[config.mk]
export PLATFORM = asap7
export DESIGN_NAME = regfile_access_ctrl_flat
export DESIGN_NICKNAME = d
export VERILOG_FILES = /design/src/rtl/regfile_access_ctrl_if.sv /design/src/rtl/regfile_access_ctrl.sv /design/src/flat_wrapper.sv
export SDC_FILE = /design/constraint.sdc
export NUM_CORES = 1
export LEC_CHECK = 0
export BUFFER_PORTS_ARGS = -buffer_cell BUFx2_ASAP7_75t_R
export CELL_PAD_IN_SITES_DETAIL_PLACEMENT = 2
export CELL_PAD_IN_SITES_GLOBAL_PLACEMENT = 2
export CORE_UTILIZATION = 25
export CORNER = BC
export DETAILED_ROUTE_END_ITERATION = 7
export GPL_TIMING_DRIVEN = 0
export PLACE_DENSITY = 0.83
export SLEW_MARGIN = 20
export SYNTH_ARGS = -nofsm -noshare
export SYNTH_HDL_FRONTEND = slang
export SYNTH_SLANG_ARGS = --single-unit
[constraint.sdc]
# times in ps, capacitances in fF
create_clock -name i_clk -period 490 [get_ports i_clk]
set_input_delay 49 -clock i_clk [delete_from_list [all_inputs] [get_ports i_clk]]
set_output_delay 49 -clock i_clk [all_outputs]
set_load 2 [all_outputs]
[src/rtl/regfile_access_ctrl_if.sv]
// Register-file access bus: core/host write requests, read port 1, RF write port and dump stream.
// The slave modport is the controller's view; master is the surrounding core/host/register-file side.
interface regfile_access_ctrl_if;
   logic        core_wvalid;
   logic [4:0]  core_waddr;
   logic [31:0] core_wdata;
   logic        core_wready;
   logic        host_wvalid;
   logic [4:0]  host_waddr;
   logic [31:0] host_wdata;
   logic        host_wready;
   logic [4:0]  core_ra1;
   logic        core_stall;
   logic        rf_we;
   logic [4:0]  rf_a3;
   logic [31:0] rf_wd;
   logic [4:0]  rf_a1;
   logic [31:0] rf_rd1;
   logic        dump_start;
   logic        dump_busy;
   logic        dump_valid;
   logic [4:0]  dump_idx;
   logic [31:0] dump_data;
   logic        dump_ready;

   modport slave (
      input  core_wvalid, core_waddr, core_wdata, host_wvalid, host_waddr, host_wdata,
      input  core_ra1, rf_rd1, dump_start, dump_ready,
      output core_wready, host_wready, core_stall, rf_we, rf_a3, rf_wd, rf_a1,
      output dump_busy, dump_valid, dump_idx, dump_data
   );

   modport master (
      output core_wvalid, core_waddr, core_wdata, host_wvalid, host_waddr, host_wdata,
      output core_ra1, rf_rd1, dump_start, dump_ready,
      input  core_wready, host_wready, core_stall, rf_we, rf_a3, rf_wd, rf_a1,
      input  dump_busy, dump_valid, dump_idx, dump_data
   );
endinterface

[src/rtl/regfile_access_ctrl.sv]
// Round-robin arbiter for the RF write port (combinational, same-cycle commit) plus a x0..x31 dump sequencer
// on read port 1: one beat per LOAD/HOLD pair, beat held while dump_ready is low, writes blocked during a dump.
module regfile_access_ctrl (
   input  logic                        i_clk,
   input  logic                        i_rst_n,
   regfile_access_ctrl_if.slave        io_bus
);

   typedef enum logic [1:0] {IDLE, LOAD, HOLD} state_t;

   localparam logic GNT_CORE = 1'b0;
   localparam logic GNT_HOST = 1'b1;

   state_t      r_state;
   logic [4:0]  r_idx;
   logic        r_last_grant;
   logic        r_dump_valid;
   logic        r_dump_busy;
   logic [4:0]  r_dump_idx;
   logic [31:0] r_dump_data;

   logic        w_idle;
   logic        w_core_hs;
   logic        w_host_hs;
   logic [4:0]  w_a3;

   assign w_idle = (r_state == IDLE);

   // Both readies already include valid, so ready doubles as the handshake strobe.
   assign w_core_hs = i_rst_n && w_idle && io_bus.core_wvalid &&
                      (!io_bus.host_wvalid || (r_last_grant == GNT_HOST));
   assign w_host_hs = i_rst_n && w_idle && io_bus.host_wvalid &&
                      (!io_bus.core_wvalid || (r_last_grant == GNT_CORE));

   assign w_a3 = w_host_hs ? io_bus.host_waddr : io_bus.core_waddr;

   assign io_bus.core_wready = w_core_hs;
   assign io_bus.host_wready = w_host_hs;
   assign io_bus.rf_a3       = w_a3;
   assign io_bus.rf_wd       = w_host_hs ? io_bus.host_wdata : io_bus.core_wdata;
   assign io_bus.rf_we       = (w_core_hs || w_host_hs) && (w_a3 != 5'd0);
   assign io_bus.rf_a1       = w_idle ? io_bus.core_ra1 : r_idx;
   assign io_bus.core_stall  = !w_idle;
   assign io_bus.dump_valid  = r_dump_valid;
   assign io_bus.dump_busy   = r_dump_busy;
   assign io_bus.dump_idx    = r_dump_idx;
   assign io_bus.dump_data   = r_dump_data;

   always_ff @(posedge i_clk) begin
      if (!i_rst_n) begin
         r_state      <= IDLE;
         r_idx        <= 5'd0;
         r_last_grant <= GNT_HOST;
         r_dump_valid <= 1'b0;
         r_dump_busy  <= 1'b0;
         r_dump_idx   <= 5'd0;
         r_dump_data  <= 32'd0;
      end else begin
         if (w_core_hs) begin
            r_last_grant <= GNT_CORE;
         end else if (w_host_hs) begin
            r_last_grant <= GNT_HOST;
         end
         case (r_state)
            IDLE: begin
               if (io_bus.dump_start) begin
                  r_state     <= LOAD;
                  r_idx       <= 5'd0;
                  r_dump_busy <= 1'b1;
               end
            end
            LOAD: begin
               r_dump_data  <= io_bus.rf_rd1;
               r_dump_idx   <= r_idx;
               r_dump_valid <= 1'b1;
               r_state      <= HOLD;
            end
            HOLD: begin
               if (io_bus.dump_ready) begin
                  r_dump_valid <= 1'b0;
                  if (r_idx == 5'd31) begin
                     r_state     <= IDLE;
                     r_dump_busy <= 1'b0;
                  end else begin
                     r_idx   <= r_idx + 5'd1;
                     r_state <= LOAD;
                  end
               end
            end
            default: begin
               r_state <= IDLE;
            end
         endcase
      end
   end

endmodule

[src/flat_wrapper.sv]
// flat-port wrapper written by rule: the top's interface ports become plain ports
module regfile_access_ctrl_flat 
  (i_clk, i_rst_n, io_bus_core_wvalid, io_bus_core_waddr, io_bus_core_wdata, io_bus_host_wvalid, io_bus_host_waddr, io_bus_host_wdata, io_bus_core_ra1, io_bus_rf_rd1, io_bus_dump_start, io_bus_dump_ready, io_bus_core_wready, io_bus_host_wready, io_bus_core_stall, io_bus_rf_we, io_bus_rf_a3, io_bus_rf_wd, io_bus_rf_a1, io_bus_dump_busy, io_bus_dump_valid, io_bus_dump_idx, io_bus_dump_data);
  regfile_access_ctrl_if io_bus_i ();
  input  logic i_clk;
  input  logic i_rst_n;
  input wire logic [$bits(io_bus_i.core_wvalid)-1:0] io_bus_core_wvalid;
  input wire logic [$bits(io_bus_i.core_waddr)-1:0] io_bus_core_waddr;
  input wire logic [$bits(io_bus_i.core_wdata)-1:0] io_bus_core_wdata;
  input wire logic [$bits(io_bus_i.host_wvalid)-1:0] io_bus_host_wvalid;
  input wire logic [$bits(io_bus_i.host_waddr)-1:0] io_bus_host_waddr;
  input wire logic [$bits(io_bus_i.host_wdata)-1:0] io_bus_host_wdata;
  input wire logic [$bits(io_bus_i.core_ra1)-1:0] io_bus_core_ra1;
  input wire logic [$bits(io_bus_i.rf_rd1)-1:0] io_bus_rf_rd1;
  input wire logic [$bits(io_bus_i.dump_start)-1:0] io_bus_dump_start;
  input wire logic [$bits(io_bus_i.dump_ready)-1:0] io_bus_dump_ready;
  output wire logic [$bits(io_bus_i.core_wready)-1:0] io_bus_core_wready;
  output wire logic [$bits(io_bus_i.host_wready)-1:0] io_bus_host_wready;
  output wire logic [$bits(io_bus_i.core_stall)-1:0] io_bus_core_stall;
  output wire logic [$bits(io_bus_i.rf_we)-1:0] io_bus_rf_we;
  output wire logic [$bits(io_bus_i.rf_a3)-1:0] io_bus_rf_a3;
  output wire logic [$bits(io_bus_i.rf_wd)-1:0] io_bus_rf_wd;
  output wire logic [$bits(io_bus_i.rf_a1)-1:0] io_bus_rf_a1;
  output wire logic [$bits(io_bus_i.dump_busy)-1:0] io_bus_dump_busy;
  output wire logic [$bits(io_bus_i.dump_valid)-1:0] io_bus_dump_valid;
  output wire logic [$bits(io_bus_i.dump_idx)-1:0] io_bus_dump_idx;
  output wire logic [$bits(io_bus_i.dump_data)-1:0] io_bus_dump_data;
  assign io_bus_i.core_wvalid = io_bus_core_wvalid;
  assign io_bus_i.core_waddr = io_bus_core_waddr;
  assign io_bus_i.core_wdata = io_bus_core_wdata;
  assign io_bus_i.host_wvalid = io_bus_host_wvalid;
  assign io_bus_i.host_waddr = io_bus_host_waddr;
  assign io_bus_i.host_wdata = io_bus_host_wdata;
  assign io_bus_i.core_ra1 = io_bus_core_ra1;
  assign io_bus_i.rf_rd1 = io_bus_rf_rd1;
  assign io_bus_i.dump_start = io_bus_dump_start;
  assign io_bus_i.dump_ready = io_bus_dump_ready;
  assign io_bus_core_wready = io_bus_i.core_wready;
  assign io_bus_host_wready = io_bus_i.host_wready;
  assign io_bus_core_stall = io_bus_i.core_stall;
  assign io_bus_rf_we = io_bus_i.rf_we;
  assign io_bus_rf_a3 = io_bus_i.rf_a3;
  assign io_bus_rf_wd = io_bus_i.rf_wd;
  assign io_bus_rf_a1 = io_bus_i.rf_a1;
  assign io_bus_dump_busy = io_bus_i.dump_busy;
  assign io_bus_dump_valid = io_bus_i.dump_valid;
  assign io_bus_dump_idx = io_bus_i.dump_idx;
  assign io_bus_dump_data = io_bus_i.dump_data;
  regfile_access_ctrl u_core (.i_clk(i_clk), .i_rst_n(i_rst_n), .io_bus(io_bus_i));
endmodule
* Word-level counts from Yosys, hierarchy flattened *
Cells that the tools add are included.

cells by class
  add/subtract/negate cells = 1
  bitwise operators = 1
  equal/unequal tests = 7
  multiplexer cells = 19
  reduce and logical (&&, ||, !) cells = 21

operators by type and width
  cell                                                                    number
  32-bit two-way mux                                                      1
  5-bit two-way mux                                                       5
  5-bit one-hot mux with 2 select lines                                   1
  4-bit AND reduction                                                     2
  1-bit two-way mux                                                       7
  1-bit logical AND                                                       6
  2-bit != test (second input constant)                                   3
  2-bit one-hot mux with 3 select lines                                   1
  2-bit nonzero test                                                      3
  5-bit by 1-bit adder with 5-bit output (second input constant)          1
  5-bit equality test (second input constant)                             1
  5-bit nonzero test                                                      1
  2-bit two-way mux                                                       2
  1-bit one-hot mux with 2 select lines                                   2
  2-bit AND reduction                                                     2
  1-bit zero test                                                         3
  1-bit logical OR                                                        3
  2-bit by 1-bit equality test with 1-bit output (second input constant)  1
  2-bit equality test (second input constant)                             1
  2-bit zero test                                                         1
  2-bit by 1-bit != test with 1-bit output (second input constant)        1
  1-bit NOT                                                               1

word-level totals
  output and inout bits = 85
  bits in registers = 47
  input port bits = 117
  logic and storage cells = 56

* Logic depth before layout (Yosys ltp) *
Gate-level depths: netlist of the first run.

  depth in word-level cells = 7
  gate-level depth with buffers = 7
  depth with buffers taken out = 6

* Worst setup path before layout of the first run *
OpenSTA, ideal clock, no wires.

  path kind = input -> output
  start = input port i_rst_n
  end = output port io_bus_rf_we
  slack = 274.3 ps
  cell stages on the path = 7
  arrival time = 166.7 ps
  path through = NAND3x1 -> AO211x2 -> INVx2 -> BUFx3 -> AND2x2 -> AO221x1 -> OA31x2

between the ends
  word-level cells in the longest chain between the ends = 6
  elaborated cells on any way between the ends = 9

RTL lines
  item                             RTL line                                              RTL
  start, declared                  flat_wrapper.sv:6                                     input logic i_rst_n;
  1-bit logical AND *              regfile_access_ctrl.sv:30, regfile_access_ctrl.sv:32
  1-bit logical AND (2 in series)  regfile_access_ctrl.sv:32                             assign w_host_hs = i_rst_n && w_idle && io_bus.host_wvalid &&
  5-bit two-way mux                regfile_access_ctrl.sv:35                             assign w_a3 = w_host_hs ? io_bus.host_waddr : io_bus.core_waddr;
  5-bit nonzero test               regfile_access_ctrl.sv:41                             assign io_bus.rf_we = (w_core_hs || w_host_hs) && (w_a3 != 5'd0);
  1-bit logical AND *              regfile_access_ctrl.sv:41
  end, declared                    flat_wrapper.sv:20                                    output wire logic [$bits(io_bus_i.rf_we)-1:0] io_bus_rf_we;

Mark *: on every way between the ends. The rest lies on a longest branch, timed or not.

* Worst setup path in the final report of the first run *
  start = register u_core.r_state[1]
  end = output port io_bus_rf_we

between the ends
  word-level cells in the longest chain between the ends = 7
  elaborated cells on any way between the ends = 10

RTL lines
  item                             RTL line                                              RTL
  start, declared                  regfile_access_ctrl.sv:14                             state_t r_state;
  start signal, assigned           regfile_access_ctrl.sv:51                             r_state <= IDLE;
  start signal, assigned           regfile_access_ctrl.sv:67                             r_state <= LOAD;
  start signal, assigned           regfile_access_ctrl.sv:76                             r_state <= HOLD;
  2-bit zero test *                regfile_access_ctrl.sv:27                             assign w_idle = (r_state == IDLE);
  1-bit logical AND *              regfile_access_ctrl.sv:30, regfile_access_ctrl.sv:32
  1-bit logical AND (2 in series)  regfile_access_ctrl.sv:32
  5-bit two-way mux                regfile_access_ctrl.sv:35
  5-bit nonzero test               regfile_access_ctrl.sv:41
  1-bit logical AND *              regfile_access_ctrl.sv:41

Marks and branches as above.

==> out/qor.yml, run 1 <==
final_layout:
  antenna_cells: 0
  final_common_cell: "BUFx2"
  stdcell_count: 627
  multiInputGateArea_um2: 19.8
  final_cell_mix: "BUFx2, AO21x1, INVx1"
  fillers: 1033
  final_util_pct: 37.9
  final-seq-area_um2: 13.7
  nNetsFinal: 653
  area_growth_pct: 48.6
  drive_above_1_share_pct: 62.2
synth:
  synth.avg_cell_area_um2: 0.116
  synth_seq_cells: 47
  synth_area_um2: 38.0
  syn-num-nets: 445
  synth.distinct_cells: 24
  synth-seq-area-share_pct: 36.1
  ys.warnings.count: 1
  syn_inst: 328
sta:
  period_share_pct: 57.8
  setup_violations: 0
  tightest_slew_ps: 64.5
  hold_viol: 0
  rsz0062_at_grt: "false"
  holdWs_ps: 22.6
  skew_ps: 2.36
  maxSlewViolCount: 0
  max_slew_margin_pct: 79.8
  max_freq_mhz: 3530
  min_period_ps: 283
  fin_tns_setup_ps: 0
route:
  dr_total_vias: 3845
  antenna_left: 0
  avgViaCountPerCell: 6.13
  first_pass_iters: 3
  drt-total-wl_um: 1380
  drt_iter0_markers: 49
  wire_per_inst_um: 2.20
  drc: 0
power_and_ir_drop:
  p_per_area_mw_per_mm2: 7460
  ir_worst_vdd_v: 0.00163
  power_leakage_nw: 35.1
floorplan:
  die_w_um: 14.3
  rows: 45
  initial_core_util_pct: 25.5
  die_area_um2: 205
  io_pins: 202
  dieHeight_um: 14.3
  core_area_um2: 149
placement:
  port_buffers: 201
  gp_congestion: 0.573
  hpwlAfterDp_um: 1160
  dp.cells: 619
critical_path:
  worstSetupStartpoint: "u_core.r_state[1]$_SDFFE_PN0P_"
  cp_max_fo: 10
  worstReg2RegStart: "u_core.r_state[0]$_SDFFE_PN0P_"
  startpoint_type: "flop"
  worstSetupEndpointType: "output port"
  cp.arrival_ps: 234
  required_ps: 441
  crit_slowest_cell: "DFFHQNx1"
  path_cells: "NAND3x1 > AO211x2 > INVx2 > BUFx3 > AND2x2 > AO221x1 > OA31x2 > BUFx2"
  path_class: "flop to output port"
  cpPeakStageDelay_ps: 46
cts:
  post_cts.repair.setup_buffers: 0
  root_buffer: "BUFx4"
  cts_tree: "built"
  clkTransAtPathRegs_ps: 22
  clockBufferDepth: 2
  post_cts_resized: 0
  clock_sinks: 47
  clock_latency_ps: 44
  cts_buffers: 5
  cts.htree.levels: 2
  cts-hold-fix-buffers: 0
hold_path:
  hp-class: "input pin to flop"
  worstHoldStart: "io_bus_rf_rd1[24]"
global_route:
  grt_max_degree: 15
  gr-total-overflow: 0
  grt_pass1_wl_um: 2100
  grt_usage_pct: 7.94
  grt_pass1_vias: 3969
outcome:
  status: "completed"
flow_run:
  max_cap_violations: 0
[flip-flops by register name (all words and copies together) (netlist names)]
| name | count |
|---|---|
| u_core.io_bus.dump_busy | 1 |
| u_core.io_bus.dump_data | 32 |
| u_core.io_bus.dump_idx | 5 |
| u_core.io_bus.dump_valid | 1 |
| u_core.r_idx | 5 |
| u_core.r_last_grant | 1 |
| u_core.r_state | 2 |
[cell families after synthesis]
group	synth area share, %
AND/OR/NAND/NOR	16.5
AO/OA/AOI/OAI	35.8
flip-flops	36.1
buffers and inverters	11.6
[synthesized netlist by cell type]
library cell,instances,share of area [%]
NAND2x1,9,2.1
AND4x1,1,0.27
OR3x1,5,1.2
NAND3x1,1,0.42
AND5x1,1,0.31
AOI21x1,2,0.61
NOR2x1,3,0.69
INVx2,2,0.31
AND3x1,7,1.6
BUFx2,20,3.8
OAI21x1,3,0.92
DFFHQNx1,47,36
INVx1,48,5.5
AO21x1,73,17
OA211x2,41,13
OA31x2,1,0.58
AND2x2,41,9.5
OA21x2,10,2.7
BUFx3,5,1.2
OR4x1,2,0.54
BUFx6f,2,0.77
AO211x2,1,0.61
AO21x2,2,0.54
AO221x1,1,0.38
[final cells by class]
cell class,instances,share of cell area (%)
clock buffer,8,2.09
multi-input combinational,204,35.2
timing repair buffer,201,26.0
buffer,27,3.88
sequential,47,24.3
tap,90,4.65
inverter,50,3.93
[where the power goes]
part / switching [mW] / internal (mW) / total, mW
logic: 0.0660 / 0.0797 / 0.146
clock network: 0.0499 / 0.0614 / 0.111
registers: 0.00378 / 0.160 / 0.164
total: 0.120 / 0.301 / 0.421
[worst max-delay path: cells and delay by family (launching register included)]
family / cells / cell delay, ps
buffers and inverters: 3 / 43
AOI/OAI and AO/OA: 3 / 66
and+or+nand+nor: 2 / 34
DFF: 1 / 46
[stage by stage]
step	instance area [µm²]	power, mW	setup WS (ps)
2_1_floorplan	38.0	0.258	274
4_1_cts	56.4	0.424	206
6_report	56.4	0.421	207
3_5_place_dp	55.2	0.316	233
3_3_place_gp	55.2	0.314	234
5_1_grt	56.4	0.433	199
[path summary, 6_finish.rpt]
kind | endpoint | slack, ps | depth (start not counted)
setup / recovery | io_bus_rf_we | 207 | 8
hold / removal | u_core.io_bus.dump_data[24]$_SDFFE_PN0P_ | 23 | 2
setup reg to reg | u_core.io_bus.dump_idx[2]$_SDFFE_PN0P_ | 300 | 6
hold reg to reg | u_core.r_last_grant$_SDFFE_PN1P_ | 51 | 2
[per-layer routing]
metal	wire (µm)	global-route usage, %	vias up
M1	-	-	1523
M2	549	17.0	1966
M3	587	14.7	282
M4	174	4.78	74
M5	68	2.45	0
M6	0	0	0
M7	0	0	-
(Power assumes the default switching activity.)
==> inputs of run 2 (changes only) <==
Settings changed: CORE_UTILIZATION 25 to 24, PLACE_DENSITY 0.83 to 0.81.
Clock period 490 ps to 290 ps, I/O delays scaled along.
==> out/qor.yml, run 2 (synthesis results as in run 1) <==
outcome:
  status: "completed"  # unchanged
floorplan:
  io_pins: 202  # unchanged
  rows: 46  # was 45
  dieHeight_um: 14.6  # was 14.3 µm
  die_area_um2: 212  # was 205 µm²
  initial_core_util_pct: 24.4  # was 25.5%
  die_w_um: 14.6  # was 14.3 µm
  core_area_um2: 156  # was 149 µm²
cts:
  cts_tree: "built"  # unchanged
  clkTransAtPathRegs_ps: 20  # was 22 ps
  post_cts_resized: 0  # unchanged
  clock_sinks: 47  # unchanged
  root_buffer: "BUFx4"  # unchanged
  post_cts.repair.setup_buffers: 0  # unchanged
  cts_buffers: 5  # unchanged
  clockBufferDepth: 2  # unchanged
  clock_latency_ps: 42  # was 44 ps
  cts.htree.levels: 2  # unchanged
  cts-hold-fix-buffers: 0  # unchanged
critical_path:
  cp.arrival_ps: 234  # about the same
  cp_max_fo: 10  # unchanged
  required_ps: 261  # was 441 ps
  worstSetupEndpointType: "output port"  # unchanged
  worstReg2RegStart: "u_core.r_state[0]$_SDFFE_PN0P_"  # unchanged
  path_class: "flop to output port"  # unchanged
  worst_r2r_path_depth: 6  # unchanged
  rrSetupSlack_ps: 100  # was 300 ps
  reg2reg_to: "u_core.io_bus.dump_idx[2]$_SDFFE_PN0P_"  # unchanged
  startpoint_type: "flop"  # unchanged
final_layout:
  antenna_cells: 0  # unchanged
  nNetsFinal: 653  # unchanged
  largest_register_ffs: 32  # unchanged
  area_growth_pct: 47.4  # was 48.6%
  drive_above_1_share_pct: 62.1  # was 62.2%
  final_cell_mix: "BUFx2, AO21x1, INVx1"  # unchanged
  fin_area_um2: 55.9  # was 56.4 µm²
  final_common_cell: "BUFx2"  # unchanged
sta:
  period_share_pct: 90.7
  max_freq_mhz: 3800
  max_slew_margin_pct: 78.6  # was 79.8%
  skew_ps: 2.61  # was 2.36 ps
  fin_tns_setup_ps: 0  # unchanged
  hold_viol: 0  # unchanged
  maxSlewViolCount: 0  # unchanged
  setup_violations: 0  # unchanged
  min_period_ps: 263
  rsz0062_at_grt: "false"  # unchanged
  tightest_slew_ps: 68.4  # was 64.5 ps
power_and_ir_drop:
  p_per_area_mw_per_mm2: 11600  # was 7460 mW/mm²
  power_leakage_nw: 34.5  # was 35.1 nW
  ir_worst_vdd_v: 0.00250  # was 0.00163 V
route:
  avgViaCountPerCell: 6.09  # was 6.13
  route.m3.wl_um: 579  # was 587 µm
  antenna_left: 0  # unchanged
  route.m4.wl_um: 142  # was 174 µm
  drc: 0  # unchanged
  drt_iter0_markers: 68  # was 49
  first_pass_iters: 3  # unchanged
  dr_total_vias: 3825  # was 3845
  drt-total-wl_um: 1330  # was 1380 µm
  m2_length_um: 488  # was 549 µm
  wire_per_inst_um: 2.12  # was 2.20 µm
placement:
  hpwlAfterDp_um: 1130  # was 1160 µm
  gp_congestion: 0.560  # was 0.573
  port_buffers: 201  # unchanged
  post_dp_cell_area_um2: 55.3  # was 55.2 µm²
hold_path:
  hp-class: "input pin to flop"  # unchanged
  hold_end: "u_core.io_bus.dump_data[12]$_SDFFE_PN0P_"  # was u_core.io_bus.dump_data[24]$_SDFFE_PN0P_
  worstHoldStart: "io_bus_rf_rd1[12]"  # was io_bus_rf_rd1[24]
  hold_path_depth: 2  # unchanged
global_route:
  grt_pass1_vias: 4054  # was 3969
  grt_usage_pct: 7.44  # was 7.94%
  grt_max_degree: 14  # was 15
  gr-total-overflow: 0  # unchanged
  grt_pass1_wl_um: 2030  # was 2100 µm
flow_run:
  max_cap_violations: 0  # unchanged
## run 2: cell types whose count changed in the layout (fill, tap and decap cells not counted)
cell,before,now
BUFx2,221,222
BUFx24,1,0
BUFx4f,2,0
INVx3,0,1
## run 2: worst max-delay path: stages (launching register included)
cell and delay, ps:
DFFHQNx1 46, NAND3x1 16, AO211x2 25, INVx2 8, BUFx3 19, AND2x2 18, AO221x1 24, OA31x2 17
BUFx2 16
## run 2: cell type report
class / count / area, µm²
clock buffers: 6 / 0.583
multi-input cells: 204 / 19.8
fillers: 1044 / 99.7
repair buffers: 201 / 14.7
clock inverters: 1 / 0.0729
flip-flops and latches: 47 / 13.7
plain buffers: 27 / 2.19
well taps: 92 / 2.68
inverters: 50 / 2.22
## run 2: layer usage
layer,track usage (%),up-vias,share of wire (%)
M1,-,1522,-
M2,15.1,1929,37
M3,14.8,246,43
M4,3.25,128,11
M5,3.29,0,9.1
M6,0,0,0
M7,0,-,0
## run 2: where the power goes
part | switching (mW) | total (mW) | internal [mW] | leakage, nW
clock network | 0.0768 | 0.125 | 0.0479 | 0.473
registers | 0.00627 | 0.277 | 0.271 | 7.63
logic | 0.112 | 0.246 | 0.135 | 26.4
## run 2: worst max-delay path by stage
| stage | slack (ps) | cells after the start | endpoint | start |
|---|---|---|---|---|
| floorplan | 98 | 7 | io_bus_rf_we | u_core.r_state[1]$_SDFFE_PN0P_ |
| global placement | 75 | 9 | io_bus_rf_we | i_rst_n |
| detailed placement | 74 | 9 | io_bus_rf_we | i_rst_n |
| CTS | 26 | 8 | io_bus_rf_we | u_core.r_state[1]$_SDFFE_PN0P_ |
| global route | 18 | 8 | io_bus_rf_we | u_core.r_state[1]$_SDFFE_PN0P_ |
| finish | 27 | 8 | io_bus_rf_we | u_core.r_state[1]$_SDFFE_PN0P_ |
## run 2: per-stage QoR
stage	worst slack, ps	util (%)	power [mW]	hold WS [ps]	std cells
after global routing	18.1	36.0	0.671	2.24	628
after CTS	26.0	36.0	0.654	3.54	628
after global placement	74.8	35.5	0.531	50.2	621
after floorplan	98.5	-	0.437	40.1	328
final	27.0	36.0	0.648	3.75	628
after detailed placement	73.5	35.5	0.535	50.8	621
==> inputs of run 3 (changes only) <==
Settings changed: ABC_AREA from default to 1, PLACE_DENSITY 0.81 to 0.8.
==> out/qor.yml, run 3 <==
sta:
  max_slew_margin_pct: 81.4  # was 78.6%
  min_period_ps: 271  # was 263 ps
  tightest_slew_ps: 59.4  # was 68.4 ps
  maxSlewViolCount: 0  # unchanged
  max_freq_mhz: 3680  # was 3800 MHz
  setup_ws_ps: 18.6  # was 27.0 ps
  period_share_pct: 93.6  # was 90.7%
  skew_ps: 2.47  # was 2.61 ps
  hold_viol: 0  # unchanged
  setup_violations: 0  # unchanged
  rsz0062_at_grt: "false"  # unchanged
  holdWs_ps: 6.93  # was 3.75 ps
  fin_tns_setup_ps: 0  # unchanged
cts:
  clock_sinks: 47  # unchanged
  cts.htree.levels: 2  # unchanged
  cts_buffers: 5  # unchanged
  clock_latency_ps: 43  # was 42 ps
  root_buffer: "BUFx4"  # unchanged
  cts_tree: "built"  # unchanged
  clkTransAtPathRegs_ps: 21  # was 20 ps
  post_cts.repair.setup_buffers: 0  # unchanged
  clockBufferDepth: 2  # unchanged
synth:
  synthSimpleGateAreaFrac_pct: 18.6  # was 16.5%
  ys.flop_type: "DFFHQNx1"  # unchanged
  synth_area_um2: 39.2  # was 38.0 µm²
  synth_compound_area_share_pct: 33.9  # was 35.8%
  synth.largest_area_cell: "DFFHQNx1"  # unchanged
  syn_inst: 342  # was 328
  synthXorXnorAreaFrac_pct: 0.818  # was 0%
  synth_comb_area_leader: "compound AO/OA/AOI/OAI gates"  # unchanged
  syn-num-nets: 459  # was 445
  synth_common_cells: "OA21x2, INVx1, DFFHQNx1"  # was AO21x1, INVx1, DFFHQNx1
  synth.distinct_cells: 22  # was 24
  yosys-top-cells-area: "DFFHQNx1, OA21x2, AND3x1"  # was DFFHQNx1, AO21x1, OA211x2
  synth_fa_ha_area_share_pct: 0  # unchanged
  ys.warnings.count: 1  # unchanged
  synth.avg_cell_area_um2: 0.115  # was 0.116 µm²
  synth-seq-area-share_pct: 34.9  # was 36.1%
  synth.most_common_cell: "OA21x2"  # was AO21x1
  synth_seq_cells: 47  # unchanged
  async_flop_share_pct: 0  # unchanged
  synth_top_area_share_pct: 34.9  # was 36.1%
power_and_ir_drop:
  p_per_area_mw_per_mm2: 11700  # was 11600 mW/mm²
  power_leakage_nw: 36.8  # was 34.5 nW
  ir_worst_vdd_v: 0.00295  # was 0.00250 V
route:
  avgViaCountPerCell: 5.88  # was 6.09
  first_pass_iters: 2  # was 3
  drc: 0  # unchanged
  drt-total-wl_um: 1460  # was 1330 µm
  dr_total_vias: 3975  # was 3825
  antenna_left: 0  # unchanged
  drt_iter0_markers: 47  # was 68
  wire_per_inst_um: 2.16  # was 2.12 µm
floorplan:
  rows: 47  # was 46
  io_pins: 202  # unchanged
  die_w_um: 14.8  # was 14.6 µm
  dieHeight_um: 14.8  # was 14.6 µm
  die_area_um2: 219  # was 212 µm²
  initial_core_util_pct: 24.3  # was 24.4%
  core_area_um2: 162  # was 156 µm²
global_route:
  grt_pass1_wl_um: 2190  # was 2030 µm
  grt_usage_pct: 7.94  # was 7.44%
  gr-total-overflow: 0  # unchanged
  grt_max_degree: 15  # was 14
  grt_pass1_vias: 4291  # was 4054
final_layout:
  final_cell_mix: "BUFx2, OA21x2, INVx1"  # was BUFx2, AO21x1, INVx1
  antenna_cells: 0  # unchanged
  final-seq-area_um2: 13.7  # unchanged
  area_growth_pct: 52.5  # was 47.4%
  nNetsFinal: 698  # was 653
  multiInputGateArea_um2: 20.9  # was 19.8 µm²
  largest_register_ffs: 32  # unchanged
  final_common_cell: "BUFx2"  # unchanged
  fillers: 1066  # was 1044
  drive_above_1_share_pct: 60.3  # was 62.1%
critical_path:
  startpoint_type: "flop"  # unchanged
  required_ps: 261  # about the same
  cp_max_fo: 10  # unchanged
  cpPeakStageDelay_ps: 40  # was 46 ps
  cp.arrival_ps: 242  # was 234 ps
  worstSetupEndpointType: "output port"  # unchanged
  path_class: "flop to output port"  # unchanged
  crit_slowest_cell: "DFFHQNx1"  # unchanged
  path_cells: "BUFx6f > NAND2x2 > NOR2x2 > NAND2x2 > BUFx6f > BUFx3 > AO21x1 > BUFx2"  # was NAND3x1 > AO211x2 > INVx2 > BUFx3 > AND2x2 > AO221x1 > OA31x2 > BUFx2
hold_path:
  hp-class: "input pin to flop"  # unchanged
placement:
  place_ws_ps: 66.2  # was 73.5 ps
  port_buffers: 200  # was 201
  hpwlAfterDp_um: 1180  # was 1130 µm
  gp_congestion: 0.568  # was 0.560
outcome:
  status: "completed"  # unchanged
flow_run:
  max_cap_violations: 0  # unchanged
-- run 3: power by group --
part           switching (mW)  internal [mW]
logic                   0.127          0.137
clock network          0.0839         0.0749
registers             0.00657          0.271
total                   0.217          0.483
-- run 3: stage by stage --
stage | cells | total power, mW | utilization, % | instance area, µm²
6_report | 676 | 0.700 | 37.0 | 59.8
5_1_grt | 676 | 0.723 | 37.0 | 59.8
4_1_cts | 676 | 0.705 | 37.0 | 59.8
3_5_place_dp | 636 | 0.542 | 35.0 | 56.6
3_3_place_gp | 636 | 0.539 | 35.0 | 56.6
2_1_floorplan | 342 | 0.444 | - | 39.2
-- run 3: final timing paths --
path	from	endpoint	slack (ps)	depth (start not counted)
max	u_core.r_state[0]$_SDFFE_PN0P_	io_bus_rf_wd[1]	19	8
max reg2reg	u_core.r_state[1]$_SDFFE_PN0P_	u_core.io_bus.dump_data[12]$_SDFFE_PN0P_	99	7
min	io_bus_dump_start	u_core.io_bus.dump_busy$_SDFFE_PN0P_	7	3
min reg2reg	u_core.io_bus.dump_busy$_SDFFE_PN0P_	u_core.io_bus.dump_busy$_SDFFE_PN0P_	45	3
-- run 3: critical path, delay by kind of cell (launching register included) --
| family | cells | cell delay [ps] |
|---|---|---|
| AO/OA/AOI/OAI | 1 | 16 |
| buffers and inverters | 4 | 74 |
| AND/OR/NAND/NOR | 3 | 62 |
| flip-flops | 1 | 40 |
-- run 3: kinds of logic after synthesis --
logic type	count (synthesis)
buffers and inverters	82
DFF	47
AOI/OAI and AO/OA	133
xor gates and xnor gates	2
and+or+nand+nor	78
-- run 3: what timing repair did --
action	CTS	global route
gates resized for setup	0	0
endpoints found under the hold margin	32	0
hold buffers	32	0
-- run 3: per-layer routing --
metal	GRT usage [%]	wire length (µm)
M7	0	0
M6	0	0
M5	2.38	79
M4	4.84	229
M3	16.1	641
M2	15.4	511
-- run 3: cell type report --
cell class              instances  share of cell area (%)
multi-input cells             213                    35.0
repair buffers                232                    28.3
flip-flops and latches         47                    22.9
well taps                      94                    4.58
inverters                      57                    4.19
plain buffers                  25                    3.51
clock buffers                   7                    1.44
clock inverters                 1                   0.122
